===== src/rtl/resilient_stage_seq.sv =====
// Self-timed pipeline stage controller with shadow-latch error recovery.
// Sequences left/right 4-phase handshakes around a sample/evaluate/recover window.
module resilient_stage_seq #(
  parameter int SAMPLE_CYCLES = 2,
  parameter int TIMEOUT       = 8
) (
  input  logic       clk,
  input  logic       rst,
  input  logic       Lreq,
  output logic       Lack,
  output logic       Rreq,
  input  logic       Rack,
  output logic       latch_en,
  output logic       sample,
  input  logic       Err0,
  input  logic       Err1,
  output logic       recover,
  output logic [7:0] err_cnt,
  output logic       fault,
  output logic       busy
);

  typedef enum logic [2:0] {
    S_IDLE,
    S_CAPTURE,
    S_SAMPLE,
    S_EVAL,
    S_RECOVER,
    S_OUTREQ,
    S_ACK
  } state_t;

  localparam logic [3:0] SAMP_LAST = 4'(SAMPLE_CYCLES - 1);
  localparam logic [7:0] TO_LAST   = 8'(TIMEOUT - 1);

  state_t     state_reg, state_next;
  logic [3:0] samp_cnt_reg, samp_cnt_next;
  logic [7:0] to_cnt_reg, to_cnt_next;
  logic [7:0] err_cnt_reg, err_cnt_next;
  logic       fault_reg, fault_next;
  logic [1:0] err_pair;

  assign err_pair = {Err1, Err0};

  always_ff @(posedge clk or posedge rst) begin
    if (rst) begin
      state_reg    <= S_IDLE;
      samp_cnt_reg <= '0;
      to_cnt_reg   <= '0;
      err_cnt_reg  <= '0;
      fault_reg    <= 1'b0;
    end else begin
      state_reg    <= state_next;
      samp_cnt_reg <= samp_cnt_next;
      to_cnt_reg   <= to_cnt_next;
      err_cnt_reg  <= err_cnt_next;
      fault_reg    <= fault_next;
    end
  end

  always_comb begin
    state_next    = state_reg;
    samp_cnt_next = samp_cnt_reg;
    to_cnt_next   = to_cnt_reg;
    err_cnt_next  = err_cnt_reg;
    fault_next    = fault_reg;

    case (state_reg)
      S_IDLE: begin
        if (Lreq) begin
          state_next    = S_CAPTURE;
          samp_cnt_next = '0;
          // Data rails must be at spacer when a new token is captured.
          if (err_pair != 2'b00) fault_next = 1'b1;
        end
      end
      S_CAPTURE: state_next = S_SAMPLE;
      S_SAMPLE: begin
        if (samp_cnt_reg == SAMP_LAST) begin
          state_next    = S_EVAL;
          samp_cnt_next = '0;
          to_cnt_next   = '0;
        end else begin
          samp_cnt_next = samp_cnt_reg + 4'd1;
        end
      end
      S_EVAL: begin
        case (err_pair)
          2'b01: begin
            state_next  = S_OUTREQ;
            to_cnt_next = '0;
          end
          2'b10: begin
            state_next  = S_RECOVER;
            to_cnt_next = '0;
          end
          2'b11: begin
            state_next  = S_RECOVER;
            to_cnt_next = '0;
            fault_next  = 1'b1;
          end
          default: begin
            // A stuck spacer is treated as an error, not a protocol fault.
            if (to_cnt_reg == TO_LAST) begin
              state_next  = S_RECOVER;
              to_cnt_next = '0;
            end else begin
              to_cnt_next = to_cnt_reg + 8'd1;
            end
          end
        endcase
      end
      S_RECOVER: begin
        state_next = S_OUTREQ;
        if (err_cnt_reg != 8'hFF) err_cnt_next = err_cnt_reg + 8'd1;
      end
      S_OUTREQ: begin
        if (Rack) state_next = S_ACK;
      end
      S_ACK: begin
        if (!Lreq && !Rack) state_next = S_IDLE;
      end
      default: state_next = S_IDLE;
    endcase

    // Left side withdrew its request before being acknowledged.
    if ((state_reg == S_CAPTURE || state_reg == S_SAMPLE || state_reg == S_EVAL ||
         state_reg == S_RECOVER || state_reg == S_OUTREQ) && !Lreq)
      fault_next = 1'b1;

    // Right side acknowledged something it was never offered.
    if ((state_reg == S_IDLE || state_reg == S_CAPTURE || state_reg == S_SAMPLE ||
         state_reg == S_EVAL) && Rack)
      fault_next = 1'b1;
  end

  assign latch_en = (state_reg == S_CAPTURE) || (state_reg == S_RECOVER);
  assign sample   = (state_reg == S_SAMPLE);
  assign recover  = (state_reg == S_RECOVER);
  assign Rreq     = (state_reg == S_OUTREQ);
  assign Lack     = (state_reg == S_ACK);
  assign busy     = (state_reg != S_IDLE);
  assign err_cnt  = err_cnt_reg;
  assign fault    = fault_reg;

endmodule


===== config.mk =====
export PLATFORM = ihp-sg13g2
export DESIGN_NAME = resilient_stage_seq
export DESIGN_NICKNAME = d
export VERILOG_FILES = /design/src/rtl/resilient_stage_seq.sv
export SDC_FILE = /design/constraint.sdc
export NUM_CORES = 1
export LEC_CHECK = 0
export BUFFER_PORTS_ARGS = -buffer_cell sg13g2_buf_4
export CAP_MARGIN = 30
export CORE_AREA = 25 25 122 144
export CTS_BUF_LIST = sg13g2_buf_16
export CTS_CLUSTER_DIAMETER = 200
export DETAILED_ROUTE_END_ITERATION = 10
export DIE_AREA = 0 0 147 169
export PLACE_DENSITY_LB_ADDON = 0.05
export SYNTH_ARGS = -nofsm -noshare
export SYNTH_HDL_FRONTEND = slang
export SYNTH_SLANG_ARGS = --single-unit

===== constraint.sdc =====
create_clock -name clk -period 1.45 [get_ports clk]
set_input_delay 0.2175 -clock clk [delete_from_list [all_inputs] [get_ports clk]]
set_output_delay 0.2175 -clock clk [all_outputs]
set_load 0.02 [all_outputs]

; Word-level counts from Yosys, hierarchy flattened
; Index checks and enable logic that the tools add are counted.
[classes]
magnitude_cmp = 0
n_shift = 0
mux = 20
n_bitwise = 0
n_mul = 0
div = 0
n_eq_ne = 20
addsub = 3
reduce_logical = 26
[op_table]
columns = operator, n
row1 = 8-bit two-way mux, 3
row2 = 3-bit case mux with 7 select lines, 1
row3 = "8-bit by 1-bit adder with 8-bit output, second input constant", 2
row4 = 8-bit case mux with 2 select lines, 1
row5 = 3-bit two-way mux, 5
row6 = "4-bit by 3-bit inequality test with 1-bit output, second input constant", 3
row7 = "3-bit == test, second input constant", 3
row8 = "8-bit by 3-bit == test with 1-bit output, second input constant", 1
row9 = 1-bit logical OR, 8
row10 = 4-bit two-way mux, 2
row11 = "8-bit inequality test, second input constant", 1
row12 = 4-bit case mux with 2 select lines, 1
row13 = "3-bit by 2-bit == test with 1-bit output, second input constant", 2
row14 = "2-bit by 1-bit inequality test with 1-bit output, second input constant", 3
row15 = 3-bit case mux with 2 select lines, 1
row16 = 2-bit AND reduction, 3
row17 = 2-bit nonzero test, 3
row18 = 1-bit two-way mux, 5
row19 = 5-bit AND reduction, 1
row20 = "4-bit by 1-bit adder with 4-bit output, second input constant", 1
row21 = "2-bit == test, second input constant", 2
row22 = "4-bit by 1-bit == test with 1-bit output, second input constant", 1
row23 = "4-bit by 1-bit inequality test with 1-bit output, second input constant", 1
row24 = 4-bit AND reduction, 1
row25 = other kinds (11), 14
[totals]
ramBits = 0
memories = 0
rom_bits = 0
inputBits = 6
latchBits = 0
reg_bits = 24
word_cells = 74
out_inout_bits = 15

; Longest topological paths before layout
; Gate-level depths: netlist (run 1).
[depth]
ltp_word = 8
depth_mapped = 5
mapped_depth_nobuf = 4

; Worst setup path after synthesis (run 1)
; OpenSTA, ideal clock, no wires.
[synth_timing]
path_kind = reg-to-reg
startpoint = reg err_cnt_reg[2], in the netlist err_cnt[2]
endpoint = reg err_cnt_reg[5], in the netlist err_cnt[5]
synth_period_minus_slack_ns = 0.947
path_stages_with_launch = 6
setup_time_ns = 0.128
setup_slack_ns = 0.503
arrival_ns = 0.819
t_required_ns = 1.322
path_cell_list = dfrbpq_1 -> and4_1 -> nand4_1 -> buf_2 -> nand4_1 -> xnor2_1
[synth_between]
elab_chain_len = 2
[synth_lines]
columns = item, line_no
row1 = from (decl), 39  ; logic [7:0] err_cnt_reg, err_cnt_next;
row2 = from (signal assigned), 56  ; err_cnt_reg <= err_cnt_next;
row3 = "parallel branches: the longest is 2 deep, another holds 8-bit by 1-bit adder with 8-bit output", n/a
; Parallel ways; which one is timed is not known.
; A chain may end at the register's enable or synchronous reset.

; Worst setup path in the final report (run 1)
; Ends and elaborated chain as after synthesis.

==> results_dict.tcl, run 1 <==
set metrics [dict create \
    detail_route.drc_violations 0 \
    mappedNetlistArea_um2 2530 \
    cts_made_buffers 5 \
    synth_area_leader_cell "sg13g2_dfrbpq_1" \
    cts_setup_buffers 0 \
    detailroute.wirelength.metal4_um 44 \
    finalWorstPathRequiredPeriod_ns 1.20 \
    worst_margin_pin_slew_ns 0.357 \
    post_synth_xor_area_fraction_pct 4.59 \
    worst_setup_path_start_kind "flop" \
    wl_um 5080 \
    critPathTopFamily "simple AND/OR/NAND/NOR gates" \
    clock_tree_from_tritoncts "built" \
    cts_num_sinks 24 \
    postSynthCellCount 159 \
    final_layout_size_suffix_gt1_share_pct 16.0 \
    final_nets 195 \
    critical_path_s_most_frequent_cell "sg13g2_nand4_1" \
    max_stage_delay_ns 0.35 \
    ctsLongestPathBuffers 2 \
    synth_area_per_cell_um2 15.9 \
    p_per_area_nw_per_um2 897 \
    outcome "finished, final reports clean" \
    global_route.overflow_total 0 \
    dieArea_um2 24800 \
    grt_antenna_before_repair 0 \
    max_freq_mhz 833 \
    yosysSeqAreaShare_pct 46.5 \
    yosysMostFrequentCell "sg13g2_dfrbpq_1" \
    timing.critical_path.slowest_stage_cell "sg13g2_nand4_1" \
    final_cells 187 \
    postSynthRegisterBits 24 \
    grt_max_degree 9 \
    ir_worst_vdd_v 0.0123 \
    timing.max_cap.violations 0 \
    timing.critical_path.fanout_max 7 \
    cp.arrival_ns 1.20 \
    cts.hold.buffers_added 0 \
    grt_first_pass_wirelength_um 8200 \
    dieHeight_um 169 \
    layout_stage_area_growth_over_the_synthesis_result_pct 20.1 \
    antenna_cells_inserted 0 \
    critical_path_required_ns 1.45 \
    setup_total_negative_slack_ns 0 \
    worst_setup_path_end_kind "flop" \
    combinational_family_with_the_most_area_after_synthesis "simple AND/OR/NAND/NOR gates" \
    dp_hpwl_um 3990 \
    first_global_vias 1253 \
    synth_commonest_cells "sg13g2_dfrbpq_1, sg13g2_nand3_1, sg13g2_o21ai_1" \
    path_cells "and4_1 > nand4_1 > nand4_1 > xnor2_1" \
    die_w_um 147 \
    initial_core_util_pct 22.4 \
    well_tap_count 0 \
    cts.reportedPaths.clkPinSlew_ns 0.02 \
    setup_viol 0 \
    ioPinCount 21 \
    tightest_slew_margin_relative_to_the_limit_pct 85.8 \
    compound_cell_area_share_of_the_yosys_netlist_pct 9.47 \
    muxShareOfSynthArea_pct 2.87 \
    leakage_uw 0.532 \
    ys_warn_count 1 \
    design.core.area_um2 11300 \
    ys_dominant_reg_cell "sg13g2_dfrbpq_1" \
    place.detailed.instances 182 \
    slew_violations 0 \
    grt_setup_unrepaired "no" \
    core.rowCount 31 \
    yosys.area_share.simple_pct 30.9 \
    ys_top_cells_by_area "sg13g2_dfrbpq_1, sg13g2_nand3_1, sg13g2_o21ai_1" \
    synth_cell_types 30 \
    port-buffer-count 20 \
    htree_levels 2 \
    final.fill_count 777 \
    wl_metal3_um 2290 \
    dr.first_iter.drc_count 85 \
    drt-pass1-iter-count 4 \
    drt-metal2-wl_um 2740 \
    clock_skew_ns 0.00169 \
    critical_path_buf_inv_count 0 \
    final_antenna_net_count 0 \
    clk_latency_ns 0.13 \
    via_per_instance_ratio 6.28 \
    num_vias 1175 \
    wl_per_cell_um 27.2 \
    type_of_the_worst_setup_path "flop to flop" \
    synth_largest_type_area_fraction_pct 46.5 \
    gp_routability_congestion 0.491 \
    finalHoldViolCount 0 \
    timing.hold.worst.class "flop to flop" \
    number_of_max_fanout_violations_in_the_final_report 0 \
    post_cts_resize_count 0 \
    synthesis.nets 165 \
    finalCritPeriodShare_pct 82.8 \
    ctsRootBufferMaster "sg13g2_buf_16" \
    grt_usage_pct 3.00 \
    maxUsedRoutingLayer "Metal4" \
]
## worst paths after layout
check                           start         end  slack, ns  cells past startpoint
max in group asynchronous         rst       fault       0.77                      3
min                        err_cnt[3]  err_cnt[3]       0.29                      1
max reg2reg                err_cnt[2]  err_cnt[5]       0.25                      4
min in group asynchronous         rst  err_cnt[6]       0.36                      2
min reg2reg                err_cnt[3]  err_cnt[3]       0.29                      1
max                        err_cnt[2]  err_cnt[5]       0.25                      4
## area by class of cell
type / instances / area (µm²) / share of cell area (%)
inverters: 10 / 54.4 / 1.79
repair buffers: 31 / 370 / 12.2
multi-input cells: 117 / 1210 / 39.8
clock buffers: 5 / 227 / 7.47
flip-flops and latches: 24 / 1180 / 38.7
## metal layers
layer | track usage (%) | vias to the layer above
Metal5 | 0 | -
Metal4 | 0 | 0
Metal3 | 4.84 | 6
Metal2 | 7.47 | 531
Metal1 | - | 638
## power breakdown
group	internal (µW)	switching (µW)	total [µW]
clock network	502	203	705
registers	1100	106	1210
logic	360	449	809
total	1960	757	2720
## cell usage in the layout (no fill, tap or decap), types with 2 or more instances in the layout
master | netlist | routed
sg13g2_o21ai_1 | 15 | 15
sg13g2_dfrbpq_1 | 24 | 24
sg13g2_buf_16 | 0 | 5
sg13g2_nor2_1 | 7 | 7
sg13g2_a221oi_1 | 2 | 2
sg13g2_buf_4 | 1 | 20
sg13g2_nand2b_1 | 6 | 6
sg13g2_and2_1 | 5 | 5
sg13g2_nand2_1 | 7 | 7
sg13g2_and4_1 | 2 | 2
sg13g2_xnor2_1 | 8 | 8
sg13g2_nand3_1 | 20 | 20
sg13g2_a21oi_1 | 3 | 3
sg13g2_nor2_2 | 3 | 3
sg13g2_nand3b_1 | 4 | 4
sg13g2_a22oi_1 | 2 | 2
sg13g2_nand4_1 | 6 | 6
sg13g2_nor3_1 | 10 | 10
sg13g2_a21o_1 | 2 | 2
sg13g2_inv_1 | 10 | 10
sg13g2_or3_1 | 3 | 3
sg13g2_nor2b_1 | 3 | 3
sg13g2_mux2_1 | 4 | 4
sg13g2_buf_1 | 2 | 11
## stage by stage
step                      hold WS [ns]  setup slack [ns]  power [µW]  utilization (%)  instance area [µm²]
after floorplan                  0.298             0.503        1730                -                 2530
after global placement           0.287             0.253        2050             24.8                 2810
after detailed placement         0.291             0.226        2050             24.8                 2810
after CTS                        0.297             0.217        2760             26.8                 3040
after global routing             0.312             0.124        2880             26.8                 3040
final                            0.290             0.249        2720             26.8                 3040
## kinds of logic (layout without fill, tap and decap cells)
group | after synthesis | in the layout
flops | 24 | 24
compound gates | 24 | 24
xor+xnor | 8 | 8
buf+inv | 18 | 46
simple gates | 81 | 81
mux | 4 | 4
Note: power is estimated with default switching activity, not from simulation.
==> run 2: changes to the inputs <==
==> constraint.sdc (replaced) <==
create_clock -name clk -period 1.1 [get_ports clk]
set_input_delay 0.165 -clock clk [delete_from_list [all_inputs] [get_ports clk]]
set_output_delay 0.165 -clock clk [all_outputs]
set_load 0.02 [all_outputs]
==> run 2 against run 1 <==
- total power is 39% higher
- clock-buffer cell count stayed put
- core utilization increased by 1.6 points
- critical path type is now flop to primary output
- global-route usage increased by 0.13 points
- clock skew about the same
- worst setup slack got worse by 0.16 ns
- register-to-register slack got worse by 0.13 ns
- critical endpoint is now sample
==> results_dict.tcl, run 2 (synthesis gave the netlist of run 1 again) <==
set metrics [dict create \
    final_layout_size_suffix_gt1_share_pct 19.0 \
    number_of_max_fanout_violations_in_the_final_report 0 \
    via_per_instance_ratio 6.15 \
    finalHoldViolCount 0 \
    place.detailed.instances 200 \
    final_antenna_net_count 0 \
    clock_skew_ns 0.00136 \
    port-buffer-count 20 \
    worst_setup_path_end_kind "primary output" \
    globalRoutemetal3Util_pct 4.99 \
    htree_levels 2 \
    most_used_cells_in_the_layout_excluding_fill_and_tap_cells "sg13g2_dfrbpq_1, sg13g2_buf_4, sg13g2_buf_1" \
    wl_per_cell_um 25.6 \
    ir_worst_vdd_v 0.00373 \
    worstReg2RegEnd "err_cnt[1]" \
    dieHeight_um 169 \
    dp_hpwl_um 4210 \
    final_nets 213 \
    worst_margin_pin_slew_ns 0.217 \
    grt_usage_pct 3.13 \
    multi_input_comb_area_um2 1210 \
    cts_made_buffers 5 \
    initial_core_util_pct 22.4 \
    setup_total_negative_slack_ns 0 \
    slew_violations 0 \
    r2r_start "err_cnt[3]" \
    outcome "finished, final reports clean" \
    cts.reportedPaths.clkPinSlew_ns 0.02 \
    setup_viol 0 \
    detail_route.drc_violations 0 \
    final_cells 205 \
    grt.metal4_usage_pct 0 \
    p_per_area_nw_per_um2 1170 \
    ctsLongestPathBuffers 2 \
    first_global_vias 1368 \
    final.fill_count 794 \
    tightest_slew_margin_relative_to_the_limit_pct 91.4 \
    clk_latency_ns 0.13 \
    layout_stage_area_growth_over_the_synthesis_result_pct 27.3 \
    ioPinCount 21 \
    drt-pass1-iter-count 4 \
    dr.first_iter.drc_count 53 \
    wl_um 5240 \
    clock_tree_from_tritoncts "built" \
    ff2ff_setup_slack_ns 0.12 \
    grt_most_used_layer "Metal2" \
    cp.arrival_ns 0.85 \
    timing.max_cap.violations 0 \
    type_of_the_worst_setup_path "flop to primary output" \
    grt_antenna_before_repair 0 \
    timing.hold.worst.class "input pin to flop" \
    max_freq_mhz 987 \
    well_tap_count 0 \
    grt_setup_unrepaired "no" \
    antenna_cells_inserted 0 \
    grt.metal2_usage_pct 7.86 \
    global_route.overflow_total 0 \
    layout.area.seq_um2 1180 \
    worstSetupEndpoint "sample" \
    core.rowCount 31 \
    die_w_um 147 \
    grt_first_pass_wirelength_um 8640 \
    leakage_uw 0.519 \
    cp-startpoint "state_reg[0]" \
    num_vias 1260 \
    ctsRootBufferMaster "sg13g2_buf_16" \
    gp_routability_congestion 0.488 \
    leading_cell_type_in_the_layout_fill_and_taps_excluded "sg13g2_dfrbpq_1" \
    worst_setup_path_start_kind "flop" \
    finalWorstPathRequiredPeriod_ns 1.01 \
    design.core.area_um2 11300 \
    cts_num_sinks 24 \
    critical_path_required_ns 0.94 \
    ff2ff_path_depth 5 \
    finalCritPeriodShare_pct 92.1 \
    grt_max_degree 9 \
    cts_setup_buffers 0 \
    timing.critical_path.fanout_max 8 \
    dieArea_um2 24800 \
]
run 2: cell count changes in the layout (fill, tap and decap cells not counted):
cell | previous run | this run
sg13g2_buf_1 | 11 | 21
sg13g2_buf_2 | 0 | 5
sg13g2_buf_4 | 20 | 21
sg13g2_buf_8 | 0 | 2
sg13g2_inv_1 | 10 | 9
sg13g2_inv_2 | 0 | 1
run 2: layer usage:
metal   vias to the layer above  routed length (µm)
Metal5                        -                   0
Metal4                        0                  26
Metal3                       12                2420
Metal2                      573                2790
Metal1                      675                   -
run 2: timing repair:
item,4_1_cts,5_1_grt
gates resized for setup,1,2
hold buffers,0,0
endpoints found under the setup margin,1,3
run 2: stage by stage:
step / instance area [µm²] / setup WS (ns) / util, % / total power, µW / hold WS (ns)
finish: 3220 / 0.0866 / 28.5 / 3770 / 0.254
global route: 3220 / 0.00900 / 28.5 / 3990 / 0.270
CTS: 3210 / 0.0405 / 28.4 / 3810 / 0.253
detailed placement: 2980 / 0.105 / 26.4 / 2880 / 0.291
global placement: 2980 / 0.132 / 26.4 / 2880 / 0.284
floorplan: 2530 / 0.153 / - / 2290 / 0.298
run 2: how the worst min path moves through the flow:
stage | slack (ns) | cells after the start | start | endpoint
4_1_cts | 0.25 | 3 | Rack | fault
2_1_floorplan | 0.30 | 2 | to_cnt_reg[2] | to_cnt_reg[2]
3_5_place_dp | 0.29 | 1 | err_cnt[3] | err_cnt[3]
6_report | 0.25 | 3 | Rack | fault
3_3_place_gp | 0.28 | 1 | err_cnt[3] | err_cnt[3]
5_1_grt | 0.27 | 3 | Rack | fault
run 2: final cells by class:
cell class | instances | area share, %
Clock buffer | 5 | 7.05
Inverter | 10 | 1.75
Multi-Input combinational cell | 117 | 37.6
Sequential cell | 24 | 36.5
Timing Repair Buffer | 49 | 17.1
run 2: worst max-delay path, cell delays in order (launching register included):
cell             delay (ns)
sg13g2_dfrbpq_1        0.18
sg13g2_buf_2           0.12
sg13g2_nor2_2          0.16
sg13g2_and2_1          0.14
sg13g2_buf_4           0.11
run 2: report_power, final:
| part | switching, µW | internal (µW) |
|---|---|---|
| sequential | 80.1 | 1450 |
| clock | 258 | 661 |
| combinational | 717 | 601 |
| total | 1050 | 2710 |
